This design was run with a modified .lib file in place of the original IHP SG13G2 PDK's. Gate delays, capacitances and power were changed (see the excerpt below), so these are not the results of the original IHP SG13G2. The PDK's .lef, .gds and wire RC files are unchanged.

**src/rtl/sync_debounce.sv**
```systemverilog
// Multi-channel input conditioner: N-flop synchronizer, counter debouncer and
// registered rise/fall edge pulses for raw asynchronous pins.
module sync_debounce #(
    parameter int               WIDTH           = 4,
    parameter int               SYNC_STAGES     = 2,
    parameter int               DEBOUNCE_CYCLES = 8,
    parameter logic [WIDTH-1:0] RESET_VAL       = '0
) (
    input  logic             clk,
    input  logic             reset,
    input  logic [WIDTH-1:0] async_in,
    output logic [WIDTH-1:0] stable_out,
    output logic [WIDTH-1:0] rise_pulse,
    output logic [WIDTH-1:0] fall_pulse,
    output logic             changed
);

    localparam int CW = $clog2(DEBOUNCE_CYCLES + 1);
    localparam logic [CW-1:0] CNT_MAX = CW'(DEBOUNCE_CYCLES - 1);

    logic [WIDTH-1:0] sync_ff [SYNC_STAGES];
    logic [WIDTH-1:0] sync_val;
    logic [WIDTH-1:0] mismatch;
    logic [WIDTH-1:0] accept;
    logic [CW-1:0]    cnt [WIDTH];

    always_ff @(posedge clk or negedge reset) begin
        if (!reset) begin
            for (int s = 0; s < SYNC_STAGES; s++) sync_ff[s] <= '0;
        end else begin
            sync_ff[0] <= async_in;
            for (int s = 1; s < SYNC_STAGES; s++) sync_ff[s] <= sync_ff[s-1];
        end
    end

    assign sync_val = sync_ff[SYNC_STAGES-1];
    assign mismatch = sync_val ^ stable_out;

    // a channel flips once it has disagreed with its stable level for the full window
    always_comb begin
        accept = '0;
        for (int i = 0; i < WIDTH; i++) begin
            accept[i] = mismatch[i] && (cnt[i] == CNT_MAX);
        end
    end

    always_ff @(posedge clk or negedge reset) begin
        if (!reset) begin
            for (int i = 0; i < WIDTH; i++) cnt[i] <= '0;
            stable_out <= RESET_VAL;
            rise_pulse <= '0;
            fall_pulse <= '0;
            changed    <= 1'b0;
        end else begin
            for (int i = 0; i < WIDTH; i++) begin
                if (!mismatch[i] || accept[i]) cnt[i] <= '0;
                else                           cnt[i] <= cnt[i] + CW'(1);
            end
            stable_out <= stable_out ^ accept;
            rise_pulse <= accept & sync_val;
            fall_pulse <= accept & ~sync_val;
            changed    <= |accept;
        end
    end

endmodule

```
**config.mk**
```make
export PLATFORM = ihp-sg13g2
export DESIGN_NAME = sync_debounce
export DESIGN_NICKNAME = d
export VERILOG_FILES = /design/src/rtl/sync_debounce.sv
export SDC_FILE = /design/constraint.sdc
export NUM_CORES = 1
export LEC_CHECK = 0
export BUFFER_PORTS_ARGS = -buffer_cell sg13g2_buf_2
export CORE_MARGIN = 35
export CORE_UTILIZATION = 45
export CTS_CLUSTER_SIZE = 4
export DETAILED_ROUTE_END_ITERATION = 10
export GPL_ROUTABILITY_DRIVEN = 0
export LIB_FILES = /design/modified/sg13g2_stdcell_typ_1p20V_25C.lib
export PLACE_DENSITY = 0.7
export SLEW_MARGIN = 10
export SYNTH_ARGS = -nofsm -noshare
export SYNTH_HDL_FRONTEND = slang
export SYNTH_SLANG_ARGS = --single-unit
```
**constraint.sdc**
```tcl
create_clock -name clk -period 0.8 [get_ports clk]
set_input_delay 0.04 -clock clk [delete_from_list [all_inputs] [get_ports clk]]
set_output_delay 0.04 -clock clk [all_outputs]
set_load 0.005 [all_outputs]
```
**ihp-sg13g2_excerpts/config.mk**
```make
# Excerpt of ihp-sg13g2/config.mk
# The design's config.mk overrides what is set with ?=.
export DONT_USE_CELLS += \
sg13g2_lgcp_1 \
sg13g2_sighold \
sg13g2_slgcp_1 \
sg13g2_dfrbp_2
export IO_PLACER_V ?= Metal2
export IO_PLACER_H ?= Metal3
export MIN_ROUTING_LAYER    ?= Metal2
export MAX_ROUTING_LAYER    ?= Metal5
```
**ihp-sg13g2_excerpts/tech.lef**
```lef
# Excerpt of ihp-sg13g2/lef/sg13g2_tech.lef
LAYER Metal1
  TYPE ROUTING ;
  DIRECTION HORIZONTAL ;
  PITCH 0.42 ;
  WIDTH 0.16 ;
END Metal1
LAYER Metal2
  TYPE ROUTING ;
  DIRECTION VERTICAL ;
  PITCH 0.48 ;
  WIDTH 0.20 ;
END Metal2
LAYER Metal3
  TYPE ROUTING ;
  DIRECTION HORIZONTAL ;
  PITCH 0.42 ;
  WIDTH 0.20 ;
END Metal3
LAYER Metal4
  TYPE ROUTING ;
  DIRECTION VERTICAL ;
  PITCH 0.48 ;
  WIDTH 0.20 ;
END Metal4
LAYER Metal5
  TYPE ROUTING ;
  DIRECTION HORIZONTAL ;
  PITCH 0.42 ;
  WIDTH 0.20 ;
END Metal5
# Excerpt of ihp-sg13g2/lef/sg13g2_stdcell.lef
SITE CoreSite
  CLASS CORE ;
  SIZE 0.48 BY 3.78 ;
END CoreSite
```
**ihp-sg13g2_excerpts/setRC.tcl**
```tcl
# Excerpt of ihp-sg13g2/setRC.tcl
# Resistance in kohm and capacitance in pF, per um of wire. Final timing uses extracted values instead.
set_layer_rc -layer Metal2 -resistance 2.53519E-03 -capacitance 1.69121E-04
set_layer_rc -layer Metal3 -resistance 1.54329E-03 -capacitance 1.82832E-04
set_layer_rc -layer Metal4 -resistance 6.31424E-04 -capacitance 1.66454E-04
set_layer_rc -layer Metal5 -resistance 6.84051E-04 -capacitance 8.57431E-05
set_wire_rc -signal -resistance 2.07259E-03 -capacitance 1.73072E-04
set_wire_rc -clock -resistance 2.48603E-03 -capacitance 1.44812E-04
```
**ihp-sg13g2_excerpts/modified/cells.lib**
```liberty
/* Modified .lib (not the original IHP SG13G2 values) */
/* Excerpt of the modified library that the flow read. Cells: for some kinds of gate, the type with
   the most total area after synthesis of run 1. Some cells of the worst setup path after synthesis
   of run 1 are included. Some of that path's arcs have their delay table, with only the index
   points near the path's slews and loads. Further tables are examples, with their first few index
   points only. Other cells, attributes and tables are omitted. */
/* /design/modified/sg13g2_stdcell_typ_1p20V_25C.lib (modified) */
library (sg13g2_stdcell_typ_1p20V_25C) {
  delay_model : table_lookup;
  capacitive_load_unit (1,pf);
  leakage_power_unit : "1pW";
  time_unit : "1ns";
  voltage_unit : "1V";
  input_threshold_pct_fall : 50;
  input_threshold_pct_rise : 50;
  nom_voltage : 1.2;
  output_threshold_pct_fall : 50;
  output_threshold_pct_rise : 50;
  slew_lower_threshold_pct_fall : 20;
  slew_lower_threshold_pct_rise : 20;
  slew_upper_threshold_pct_fall : 80;
  slew_upper_threshold_pct_rise : 80;
  power_lut_template (POWER_7x7ds1) {
    variable_1 : input_transition_time;
    variable_2 : total_output_net_capacitance;
  }
  lu_table_template (TIMING_DELAY_7x7ds1) {
    variable_1 : input_net_transition;
    variable_2 : total_output_net_capacitance;
  }
  power_lut_template (passive_POWER_7x1ds1) {
    variable_1 : input_transition_time;
  }
  cell (sg13g2_dfrbpq_1) {
    area : 48.9888;
    cell_leakage_power : 622.83;
    pin (Q) {
      direction : "output";
      function : "IQ";
      timing () {
        related_pin : "CLK";
        timing_sense : non_unate;
        timing_type : rising_edge;
        cell_rise (TIMING_DELAY_7x7ds1) {
          index_1 ("0.0186, 0.0966");
          index_2 ("0.001, 0.0234");
          values ( \
            "0.15006, 0.212694", \
            "0.186128, 0.249314" \
          );
        }
      }
    }
    pin (CLK) {
      direction : "input";
      capacitance : 0.00221574;
      internal_power () {
        rise_power (passive_POWER_7x1ds1) {
          index_1 ("0.0186, 0.0966, 0.174");
          values ( \
            "0.00607574, 0.00586328, 0.00587779" \
          );
        }
      }
    }
    pin (D) {
      direction : "input";
      capacitance : 0.0011357;
    }
    pin (RESET_B) {
      direction : "input";
      capacitance : 0.00406933;
    }
    ff (IQ,IQN) {
      clear : "RESET_B'";
      clocked_on : "CLK";
      next_state : "D";
    }
  }
  cell (sg13g2_inv_1) {
    area : 5.4432;
    cell_leakage_power : 85.0543;
    pin (Y) {
      direction : "output";
      function : "!(A)";
      timing () {
        related_pin : "A";
        timing_sense : negative_unate;
        timing_type : combinational;
        cell_rise (TIMING_DELAY_7x7ds1) {
          index_1 ("0.0186, 0.0966");
          index_2 ("0.001, 0.0234, 0.039");
          values ( \
            "0.0213873, 0.0882928, 0.133262", \
            "0.0414267, 0.132474, 0.179236" \
          );
        }
      }
    }
    pin (A) {
      direction : "input";
      capacitance : 0.00275275;
    }
  }
  cell (sg13g2_mux2_1) {
    area : 18.144;
    cell_leakage_power : 359.655;
    pin (X) {
      direction : "output";
      function : "(!S*A0)+(S*A1)";
      timing () {
        related_pin : "A0";
        timing_sense : positive_unate;
        timing_type : combinational;
        cell_rise (TIMING_DELAY_7x7ds1) {
          index_1 ("0.0186, 0.0966, 0.174");
          index_2 ("0.001, 0.0234, 0.039");
          values ( \
            "0.0668757, 0.126655, 0.16423", \
            "0.0969375, 0.156998, 0.194655", \
            "0.117394, 0.178211, 0.215989" \
          );
        }
      }
    }
    pin (A0) {
      direction : "input";
      capacitance : 0.00239127;
    }
    pin (A1) {
      direction : "input";
      capacitance : 0.00248076;
    }
    pin (S) {
      direction : "input";
      capacitance : 0.00434327;
    }
  }
  cell (sg13g2_nand2_1) {
    area : 7.2576;
    cell_leakage_power : 89.3702;
    pin (Y) {
      direction : "output";
      function : "!(A*B)";
      timing () {
        related_pin : "A";
        timing_sense : negative_unate;
        timing_type : combinational;
        cell_rise (TIMING_DELAY_7x7ds1) {
          index_1 ("0.0186, 0.0966");
          index_2 ("0.001, 0.0234");
          values ( \
            "0.01772, 0.067751", \
            "0.0340904, 0.10102" \
          );
        }
      }
    }
    pin (A) {
      direction : "input";
      capacitance : 0.00245304;
    }
    pin (B) {
      direction : "input";
      capacitance : 0.0025314;
    }
  }
  cell (sg13g2_nor2_1) {
    area : 7.2576;
    cell_leakage_power : 90.3866;
    pin (Y) {
      direction : "output";
      function : "!(A+B)";
      internal_power () {
        related_pin : "B";
        rise_power (POWER_7x7ds1) {
          index_1 ("0.0186, 0.0966, 0.174");
          index_2 ("0.001, 0.0234, 0.039");
          values ( \
            "0.00180351, 0.00214083, 0.00214286", \
            "0.00173615, 0.00193633, 0.001965", \
            "0.00186057, 0.00191847, 0.00193384" \
          );
        }
      }
    }
    pin (A) {
      direction : "input";
      capacitance : 0.0026758;
    }
    pin (B) {
      direction : "input";
      capacitance : 0.00256877;
    }
  }
  cell (sg13g2_nor3_2) {
    area : 16.3296;
    pin (Y) {
      direction : "output";
      function : "!(A+B+C)";
      timing () {
        related_pin : "B";
        timing_sense : negative_unate;
        timing_type : combinational;
        cell_fall (TIMING_DELAY_7x7ds1) {
          index_1 ("0.0186, 0.0966, 0.174");
          index_2 ("0.001, 0.0468");
          values ( \
            "0.0254763, 0.077457", \
            "0.0519522, 0.123391", \
            "0.0667347, 0.158462" \
          );
        }
      }
    }
    pin (A) {
      direction : "input";
      capacitance : 0.00506853;
    }
    pin (B) {
      direction : "input";
      capacitance : 0.00506158;
    }
    pin (C) {
      direction : "input";
      capacitance : 0.00490323;
    }
  }
  cell (sg13g2_or2_1) {
    area : 9.072;
    cell_leakage_power : 74.6817;
    pin (X) {
      direction : "output";
      function : "(A+B)";
    }
    pin (A) {
      direction : "input";
      capacitance : 0.00204906;
    }
    pin (B) {
      direction : "input";
      capacitance : 0.00190661;
    }
  }
  cell (sg13g2_or4_1) {
    area : 14.5152;
    pin (X) {
      direction : "output";
      function : "(A+B+C+D)";
      timing () {
        related_pin : "A";
        timing_sense : positive_unate;
        timing_type : combinational;
        cell_fall (TIMING_DELAY_7x7ds1) {
          index_1 ("0.0186, 0.0966");
          index_2 ("0.001, 0.0234");
          values ( \
            "0.188188, 0.276025", \
            "0.214635, 0.302451" \
          );
        }
      }
    }
    pin (A) {
      direction : "input";
      capacitance : 0.00214792;
    }
    pin (B) {
      direction : "input";
      capacitance : 0.00207263;
    }
    pin (C) {
      direction : "input";
      capacitance : 0.00204544;
    }
    pin (D) {
      direction : "input";
      capacitance : 0.0019773;
    }
  }
  cell (sg13g2_xnor2_1) {
    area : 14.5152;
    cell_leakage_power : 144.128;
    pin (Y) {
      direction : "output";
      function : "!(A^B)";
      timing () {
        related_pin : "A";
        timing_sense : non_unate;
        timing_type : combinational;
        cell_rise (TIMING_DELAY_7x7ds1) {
          index_1 ("0.0186, 0.0966");
          index_2 ("0.001, 0.0234, 0.039");
          values ( \
            "0.0364454, 0.124898, 0.185152", \
            "0.0548983, 0.146451, 0.206949" \
          );
        }
      }
      internal_power () {
        related_pin : "B";
        rise_power (POWER_7x7ds1) {
          index_1 ("0.0186, 0.0966, 0.174");
          index_2 ("0.001, 0.0234");
          values ( \
            "0.00437506, 0.00435688", \
            "0.00418961, 0.00427632", \
            "0.00419268, 0.00428398" \
          );
        }
      }
    }
    pin (A) {
      direction : "input";
      capacitance : 0.0053407;
    }
    pin (B) {
      direction : "input";
      capacitance : 0.00483389;
    }
  }
}
```
The following results are with the modified .lib, not the original.
Use of the excerpt's cells after synthesis of run 1.
Instances and area: dfrbpq_1 (number 37, total area 1812.6 µm²); nor2_1 (number 16, total area 116.1 µm²); xnor2_1 (number 8, total area 116.1 µm²); nand2_1 (number 8, total area 58.1 µm²); mux2_1 (number 3, total area 54.4 µm²); inv_1 (number 6, total area 32.7 µm²); or2_1 (number 3, total area 27.2 µm²); nor3_2 (number 1, total area 16.3 µm²); or4_1 (number 1, total area 14.5 µm²); types not in the excerpt (4) (number 20, total area 208.7 µm²); all cells (number 103, total area 2456.7 µm²).

Worst setup path after synthesis of run 1, arc by arc. Ideal clock, no wire load.

Path kind: reg-to-reg. Clock arrival at the launching flip-flop: 0.0000 ns.

Arcs: dfrbpq_1 (timing arc CLK->Q, edge in and out rise->rise, input transition 0.0000 ns, output load 0.0185 pF, arc delay 0.1904 ns); xnor2_1 (timing arc A->Y, edge in and out rise->rise, input transition 0.0811 ns, output load 0.0156 pF, arc delay 0.1107 ns); nor3_2 (timing arc B->Y, edge in and out rise->fall, input transition 0.1069 ns, output load 0.0109 pF, arc delay 0.0699 ns); or4_1 (timing arc A->X, edge in and out fall->fall, input transition 0.0446 ns, output load 0.0011 pF, arc delay 0.1976 ns).

Arrival: 0.5686 ns. Required time: 0.6813 ns. Path slack: 0.1127 ns.

The following results are with the modified .lib, not the original.
==> results_dict.tcl, run 1 <==
set metrics [dict create \
    status "completed" \
    rows 18 \
    grt_max_degree 9 \
    max_freq_ghz 1.36 \
    io_buffer_count 18 \
    r2r-end "changed$_DFF_PN0_" \
    n_fill_cell 270 \
    path_clk_slew_ns 0.04 \
    tns_ns 0 \
    use_metal2_pct 6.32 \
    antenna_left 0 \
    synth_common_cells "dfrbpq_1, nor2_1, nor3_1" \
    grt-ovfl-total 0 \
    clk_latency_ns 0.20 \
    rrSetupSlack_ns 0.07 \
    cts_max_path_buffers 2 \
    grt_antenna_before_repair 0 \
    die_y_um 144 \
    root_buffer "buf_4" \
    routedWlPerCell_um 23.6 \
    power_density_nw_per_um2 1040 \
    path_class "flip-flop to flip-flop" \
    htreeDepth 3 \
    coreArea_um2 5000 \
    whs_ns 0.0451 \
    grt_pass1_vias 770 \
    drtIter0Drc 35 \
    avgSynthCellArea_um2 23.9 \
    drive_gt1_share_pct 21.7 \
    dp_hpwl_um 2600 \
    vias 749 \
    multi_input_area_um2 611 \
    dp_slack_ns 0.0754 \
    cp-startpoint "stable_out[3]$_DFF_PN0_" \
    synthesis.instances 103 \
    fanout_violations 0 \
    finish.utilization_pct 57.8 \
    diodes 0 \
    synth.most_common_cell "dfrbpq_1" \
    hold_viol 0 \
    fin_crit_ns 0.734 \
    setup_slack_ns 0.0663 \
    routed_wirelength_um 3370 \
    required_ns 0.89 \
    reg2reg_from "stable_out[3]$_DFF_PN0_" \
    tightest_slew_ns 0.180 \
    drc 0 \
    finalCritPeriodShare_pct 91.7 \
    leakage_nw 122 \
    cts_buffers 9 \
    io_pins 19 \
    rsz0062_at_grt "false" \
    grt_util_metal4_pct 0 \
    busiest_layer "Metal2" \
    crit_fanout 5 \
    cts_tree "built" \
    finalMaxSlewViolations 0 \
    max-vdd-ir-drop_mv 9.04 \
    hold_class "primary input to asynchronous set/reset pin" \
    synth-seq-cells 37 \
    dieArea_um2 20700 \
    vias_per_cell 5.24 \
    cap_violations 0 \
    finClkSkew_ns 0.00234 \
    cts_setup_buffers 0 \
    die_x_um 144 \
    yosys_warnings 1 \
    yosysSeqAreaShare_pct 73.8 \
    synth_top_area_share_pct 73.8 \
    ys.flop_type "dfrbpq_1" \
    syn_area_um2 2460 \
    nNetsFinal 148 \
    setup_viol 0 \
    end_kind "flip-flop" \
    start_util_pct 49.2 \
    slew_headroom_pct 92.8 \
    globalRoutemetal3Util_pct 3.57 \
    yosys-top-cells-area "dfrbpq_1, nor2_1, xnor2_1" \
    grt_pass1_wl_um 5110 \
    worstPathArrival_ns 0.82 \
    syn_nets 109 \
    yosys.cell_types.count 13 \
    p_total_mw 2.99 \
    reg2reg_depth 3 \
    area_delta_synth_final_pct 17.5 \
    track_usage_pct 2.40 \
    register_area_um2 1810 \
    num_tap_cells 0 \
    yosysTopAreaCell "dfrbpq_1" \
    worstSetupStartpointType "flip-flop" \
    first_pass_iters 4 \
    clock_sinks 37 \
]
-- routing by layer --
layer,routed length [µm],up-vias
Metal1,-,441
Metal2,1980,305
Metal3,1370,3
Metal4,24,0
Metal5,0,-
-- report_power, final --
group	internal, mW	total [mW]	switching [mW]
logic	0.187	0.406	0.219
clock network	0.453	0.784	0.332
registers	1.62	1.80	0.178
total	2.26	2.99	0.729
-- cells by family (layout without fill, tap and decap cells) --
| group | after synthesis | count (layout) | synth area share (%) |
|---|---|---|---|
| XOR/XNOR | 13 | 13 | 7.68 |
| multiplexers | 3 | 3 | 2.22 |
| buffers and inverters | 6 | 46 | 1.33 |
| AND/OR/NAND/NOR | 44 | 44 | 15.0 |
| flip-flops | 37 | 37 | 73.8 |
-- critical path, cell delays in order, from the launching register on --
cell,delay (ns)
dfrbpq_1,0.21
xnor2_1,0.13
nor3_2,0.08
or4_1,0.20
-- cells in the final DEF (no fill, tap or decap) --
cell type / n
buf_1: 6
buf_2: 21
or4_1: 1
dfrbpq_1: 37
xor2_1: 5
buf_4: 9
xnor2_1: 8
nand3_1: 4
nor3_2: 1
nor2b_1: 2
or2_1: 3
dlygate4sd3_1: 4
nand2_1: 8
nor3_1: 9
nor2_1: 16
mux2_1: 3
inv_1: 6
-- state kept, by name (all words and copies together), names as in the netlist --
register	count
sync_val	4
cnt	16
changed	1
fall_pulse	4
rise_pulse	4
sync_ff	4
stable_out	4
-- metrics by stage --
step,area [µm²],std cells
detailed placement,2660,127
finish,2890,143
floorplan,2460,103
global placement,2660,127
CTS,2890,143
global route,2890,143
-- worst max path at each step --
stage	endpoint	slack [ns]
after floorplan	changed$_DFF_PN0_	0.11
after global placement	changed$_DFF_PN0_	0.10
after detailed placement	changed$_DFF_PN0_	0.08
after CTS	changed$_DFF_PN0_	0.07
after global routing	rise_pulse[3]$_DFF_PN0_	0.02
final	changed$_DFF_PN0_	0.07
-- repair_timing --
action                                  4_1_cts  5_1_grt
gates resized for setup                       0        0
hold buffers                                  4        0
endpoints found under the setup margin        0        0
endpoints found under the hold margin         4        0
-- layout make-up --
type,count,share of cell area (%)
multi-input cells,60,21.2
clock buffers,12,5.47
flip-flops and latches,37,62.8
repair buffers,28,9.43
inverters,6,1.13
Note: power is estimated with default switching activity, not from simulation.
==> run 2, diff against run 1 <==
- SETUP_SLACK_MARGIN: unset -> 0.2
The following results are with the modified .lib, not the original.
==> run 2 against run 1 <==
  * Clock-buffer cell count is 2 higher
  * Critical path depth stayed put
  * Cell area is 10% higher
  * Die area stayed put
  * Global-route usage is 0.24 points higher
  * First-iteration DRC count is 17% higher
  * Sequential power hardly changed
  * Routed wire length is 14% higher
  * Hold slack better by 0.096 ns
  * Total power is 6.9% higher
  * Critical endpoint is now stable_out[2]$_DFF_PN0_
  * Largest cell class unchanged
==> results_dict.tcl, run 2 (synthesis results as in run 1) <==
set metrics [dict create \
    setup_viol 0 \
    routed_wirelength_um 3860 \
    coreArea_um2 5000 \
    cp_cell_sequence "nand3_1 -> or2_1 -> mux2_1" \
    reg2reg_from "cnt[6]$_DFF_PN0_" \
    hold_viol 0 \
    globalRoutemetal3Util_pct 4.18 \
    drive_gt1_share_pct 33.3 \
    area_delta_synth_final_pct 29.5 \
    max_freq_ghz 1.46 \
    cts_tree "built" \
    postLayoutCellArea_um2 3180 \
    finalMaxSlewViolations 0 \
    io_buffer_count 18 \
    die_y_um 144 \
    largest_reg_flops 16 \
    grt_pass1_wl_um 5770 \
    whs_ns 0.141 \
    crit_fanout 3 \
    nNetsFinal 174 \
    layout_commonest_cell "buf_1" \
    start_util_pct 49.2 \
    io_pins 19 \
    drtIter0Drc 41 \
    grt_max_degree 9 \
    antenna_left 0 \
    grt_pass1_vias 920 \
    crit_family "simple AND/OR/NAND/NOR gates" \
    rsz0062_at_grt "true" \
    rrSetupSlack_ns 0.12 \
    die_x_um 144 \
    dp_hpwl_um 2570 \
    diodes 0 \
    vias 888 \
    critPathSlowestCell "dfrbpq_2" \
    max-vdd-ir-drop_mv 4.95 \
    r2r-end "stable_out[2]$_DFF_PN0_" \
    busiest_layer "Metal2" \
    hold_class "primary input to asynchronous set/reset pin" \
    final_cell_mix "buf_1, dfrbpq_1, buf_2, nor2_1, dfrbpq_2" \
    fanout_violations 0 \
    leakage_nw 114 \
    place_area_um2 2700 \
    slew_headroom_pct 93.3 \
    required_ns 0.89 \
    dieArea_um2 20700 \
    grt_util_metal4_pct 0 \
    rows 18 \
    first_pass_iters 4 \
    use_metal2_pct 6.63 \
    finalCritPeriodShare_pct 85.5 \
    track_usage_pct 2.64 \
    cap_violations 0 \
    cts_max_path_buffers 2 \
    end_kind "flip-flop" \
    setup_slack_ns 0.116 \
    tns_ns 0 \
    worstPathArrival_ns 0.77 \
    dp_slack_ns 0.106 \
    grt_antenna_before_repair 0 \
    worstSetupStartpointType "flip-flop" \
    vias_per_cell 5.19 \
    clk_latency_ns 0.20 \
    reg2reg_depth 3 \
    grt-ovfl-total 0 \
    cts_buffers 9 \
    cp_num_buf_inv 0 \
    largest-register "cnt" \
    power_density_nw_per_um2 1010 \
    finClkSkew_ns 0.00378 \
    max_stage_delay_ns 0.18 \
    path_clk_slew_ns 0.04 \
    tightest_slew_ns 0.168 \
    path_class "flip-flop to flip-flop" \
    num_tap_cells 0 \
    drc 0 \
    fin_crit_ns 0.684 \
    status "completed" \
    htreeDepth 3 \
    clock_sinks 37 \
    routedWlPerCell_um 22.6 \
    root_buffer "buf_4" \
]
[run 2: cell type report]
| type | instances | area, µm² |
|---|---|---|
| flip-flops and latches | 37 | 1840 |
| fillers | 247 | 1810 |
| multi-input cells | 60 | 677 |
| repair buffers | 54 | 463 |
| clock buffers | 14 | 172 |
| inverters | 6 | 32.7 |
[run 2: what timing repair did]
action,4_1_cts,5_1_grt
gates resized for setup,12,8
setup endpoints to repair,13,17
setup buffers,21,2
endpoints found under the hold margin,4,0
pin swaps,11,7
cloned,0,0
hold buffers,4,0
[run 2: worst max-delay path by stage]
stage | start | endpoint | slack (ns) | cells after the start
CTS | cnt[2]$_DFF_PN0_ | fall_pulse[3]$_DFF_PN0_ | 0.13 | 3
global placement | sync_val[2]$_DFF_PN0_ | changed$_DFF_PN0_ | 0.1 | 3
global route | cnt[6]$_DFF_PN0_ | stable_out[2]$_DFF_PN0_ | 0.08 | 3
floorplan | stable_out[0]$_DFF_PN0_ | changed$_DFF_PN0_ | 0.17 | 3
detailed placement | sync_val[2]$_DFF_PN0_ | changed$_DFF_PN0_ | 0.11 | 3
finish | cnt[6]$_DFF_PN0_ | stable_out[2]$_DFF_PN0_ | 0.12 | 3
[run 2: worst register-to-register path, stage by stage (launching register included)]
cell      delay, ns
dfrbpq_2       0.18
nand3_1        0.10
or2_1          0.17
mux2_1         0.13
[run 2: through the flow]
stage,std cells,utilization [%],power (mW)
2_1_floorplan,103,-,2.03
3_3_place_gp,130,54.0,2.21
3_5_place_dp,130,54.0,2.23
4_1_cts,169,62.7,3.21
5_1_grt,171,63.7,3.40
6_report,171,63.7,3.20
[run 2: power breakdown]
part	internal [mW]	switching (mW)
clock network	0.479	0.338
registers	1.65	0.144
logic	0.271	0.315
total	2.40	0.797
[run 2: layer usage]
metal   vias up  routed length [µm]
Metal5        -                   0
Metal2      386                2290
Metal3        2                1560
Metal4        0                  15
Metal1      500                   -
==> run 3, diff against run 2 <==
- PLACE_DENSITY: 0.7 -> 0.68
- clock period: 0.8 -> 0.85 ns (I/O delays scaled with it)
The following results are with the modified .lib, not the original.
==> run 3 against run 2 <==
  * Clock-buffer cell count increased by 2
  * Combinational power decreased by 3.8%
  * Non-clock buffer count decreased by 1
  * Sequential cell count unchanged
  * Clock skew about the same
  * Die area unchanged
  * Sequential power decreased by 7%
  * Cell area unchanged
  * Clock power about the same
  * Global-route usage increased by 0.10 points
  * Total power decreased by 4.4%
  * Setup slack improved by 0.035 ns
  * Largest power group unchanged
  * Highest routed layer unchanged
==> results_dict.tcl, run 3 (synthesis results as in run 1) <==
set metrics [dict create \
    n_fill_cell 244 \
    status "completed" \
    cp_cell_sequence "nand3_1 -> buf_1 -> nor3_1 -> or4_1" \
    tightest_slew_ns 0.177 \
    leakage_nw 116 \
    max_freq_ghz 1.43 \
    grt_pass1_wl_um 5940 \
    grt-ovfl-total 0 \
    path_class "flip-flop to flip-flop" \
    crit_fanout 3 \
    cts_buffers 9 \
    cp.depth 4 \
    end_kind "flip-flop" \
    dieArea_um2 20700 \
    reg2reg_depth 4 \
    cts_tree "built" \
    nNetsFinal 173 \
    cts_max_path_buffers 2 \
    cp-startpoint "cnt[6]$_DFF_PN0_" \
    clock_sinks 37 \
    drc 0 \
    htreeDepth 3 \
    final_cell_mix "buf_1, dfrbpq_1, buf_2, nor2_1, dfrbpq_2" \
    root_buffer "buf_4" \
    rrSetupSlack_ns 0.15 \
    finClkSkew_ns 0.00425 \
    vias_per_cell 5.09 \
    setup_viol 0 \
    worstPathArrival_ns 0.79 \
    routed_wirelength_um 3980 \
    grt_pass1_vias 929 \
    slew_headroom_pct 92.9 \
    diodes 0 \
    num_tap_cells 0 \
    required_ns 0.94 \
    hold_class "primary input to asynchronous set/reset pin" \
    drive_gt1_share_pct 33.1 \
    layout_commonest_cell "buf_1" \
    endpoint "changed$_DFF_PN0_" \
    worstSetupStartpointType "flip-flop" \
    critPathSlowestCell "dfrbpq_2" \
    die_y_um 144 \
    finalCritPeriodShare_pct 82.2 \
    dp_hpwl_um 2610 \
    tns_ns 0 \
    antenna_left 0 \
    max-vdd-ir-drop_mv 8.69 \
    rsz0062_at_grt "true" \
    coreArea_um2 5000 \
    wl_metal3_um 1510 \
    finalMaxSlewViolations 0 \
    whs_ns 0.0587 \
    hold_viol 0 \
    start_util_pct 49.2 \
    fin_crit_ns 0.699 \
    clk_latency_ns 0.21 \
    crit_family "simple AND/OR/NAND/NOR gates" \
    path_clk_slew_ns 0.04 \
    r2r-end "changed$_DFF_PN0_" \
    max_stage_delay_ns 0.19 \
    vias 875 \
    die_x_um 144 \
    metal2_length_um 2400 \
    grt_max_degree 9 \
    routedWlPerCell_um 23.2 \
    cp_num_buf_inv 1 \
    rows 18 \
    first_pass_iters 4 \
    register_area_um2 1830 \
    drtIter0Drc 33 \
    fanout_violations 0 \
    largest-register "cnt" \
    multi_input_area_um2 670 \
    area_delta_synth_final_pct 29.5 \
    reg2reg_from "cnt[6]$_DFF_PN0_" \
    io_pins 19 \
    cap_violations 0 \
    track_usage_pct 2.74 \
    io_buffer_count 18 \
    power_density_nw_per_um2 961 \
    dr_wl_metal4_um 77 \
    grt_antenna_before_repair 0 \
    largest_reg_flops 16 \
]
-- run 3: per-stage QoR --
| stage | utilization [%] | cells | cell area [µm²] | setup WS, ns | total power [mW] |
|---|---|---|---|---|---|
| after detailed placement | 53.4 | 127 | 2670 | 0.136 | 2.09 |
| after global routing | 63.7 | 172 | 3180 | 0.134 | 3.25 |
| final | 63.7 | 172 | 3180 | 0.151 | 3.06 |
| after CTS | 62.3 | 170 | 3110 | 0.174 | 3.06 |
| after global placement | 53.4 | 127 | 2670 | 0.161 | 2.06 |
| after floorplan | - | 103 | 2460 | 0.203 | 1.90 |
-- run 3: power breakdown --
part	total [mW]	internal [mW]	switching, mW
clock network	0.817	0.476	0.341
logic	0.564	0.254	0.311
registers	1.68	1.55	0.129
-- run 3: layout make-up --
class,count,share of cell area [%]
inverter,6,1.03
timing repair buffer,53,14.4
multi-input combinational,60,21.0
clock buffer,16,5.87
sequential,37,57.6
-- run 3: layer usage --
layer | up-vias | share of wire (%) | track usage, %
Metal3 | 12 | 38 | 4.20
Metal5 | - | 0 | 0
Metal1 | 494 | - | -
Metal2 | 369 | 60 | 7.07
Metal4 | 0 | 1.9 | 0
-- run 3: worst reg2reg max path: stages (launching register included) --
cell and delay (ns):
dfrbpq_2 0.19, nand3_1 0.10, buf_1 0.10, nor3_1 0.10
or4_1 0.10
-- run 3: what timing repair did --
| action | in CTS | in global routing |
|---|---|---|
| pin swaps | 12 | 8 |
| setup buffers | 23 | 2 |
| hold buffers | 4 | 0 |
| gates resized for setup | 12 | 12 |
| hold endpoints to repair | 4 | 0 |
| endpoints found under the setup margin | 13 | 17 |
-- run 3: worst min path at each step --
stage                            from                     to  slack (ns)  cells after the start
final                           reset  sync_val[1]$_DFF_PN0_        0.06                      1
after global routing            reset   sync_ff[5]$_DFF_PN0_        0.04                      1
after CTS                       reset  sync_val[1]$_DFF_PN0_        0.05                      1
after detailed placement  async_in[3]   sync_ff[7]$_DFF_PN0_        0.13                      1
after global placement    async_in[3]   sync_ff[7]$_DFF_PN0_        0.13                      1
after floorplan           async_in[0]   sync_ff[4]$_DFF_PN0_        0.07                      0
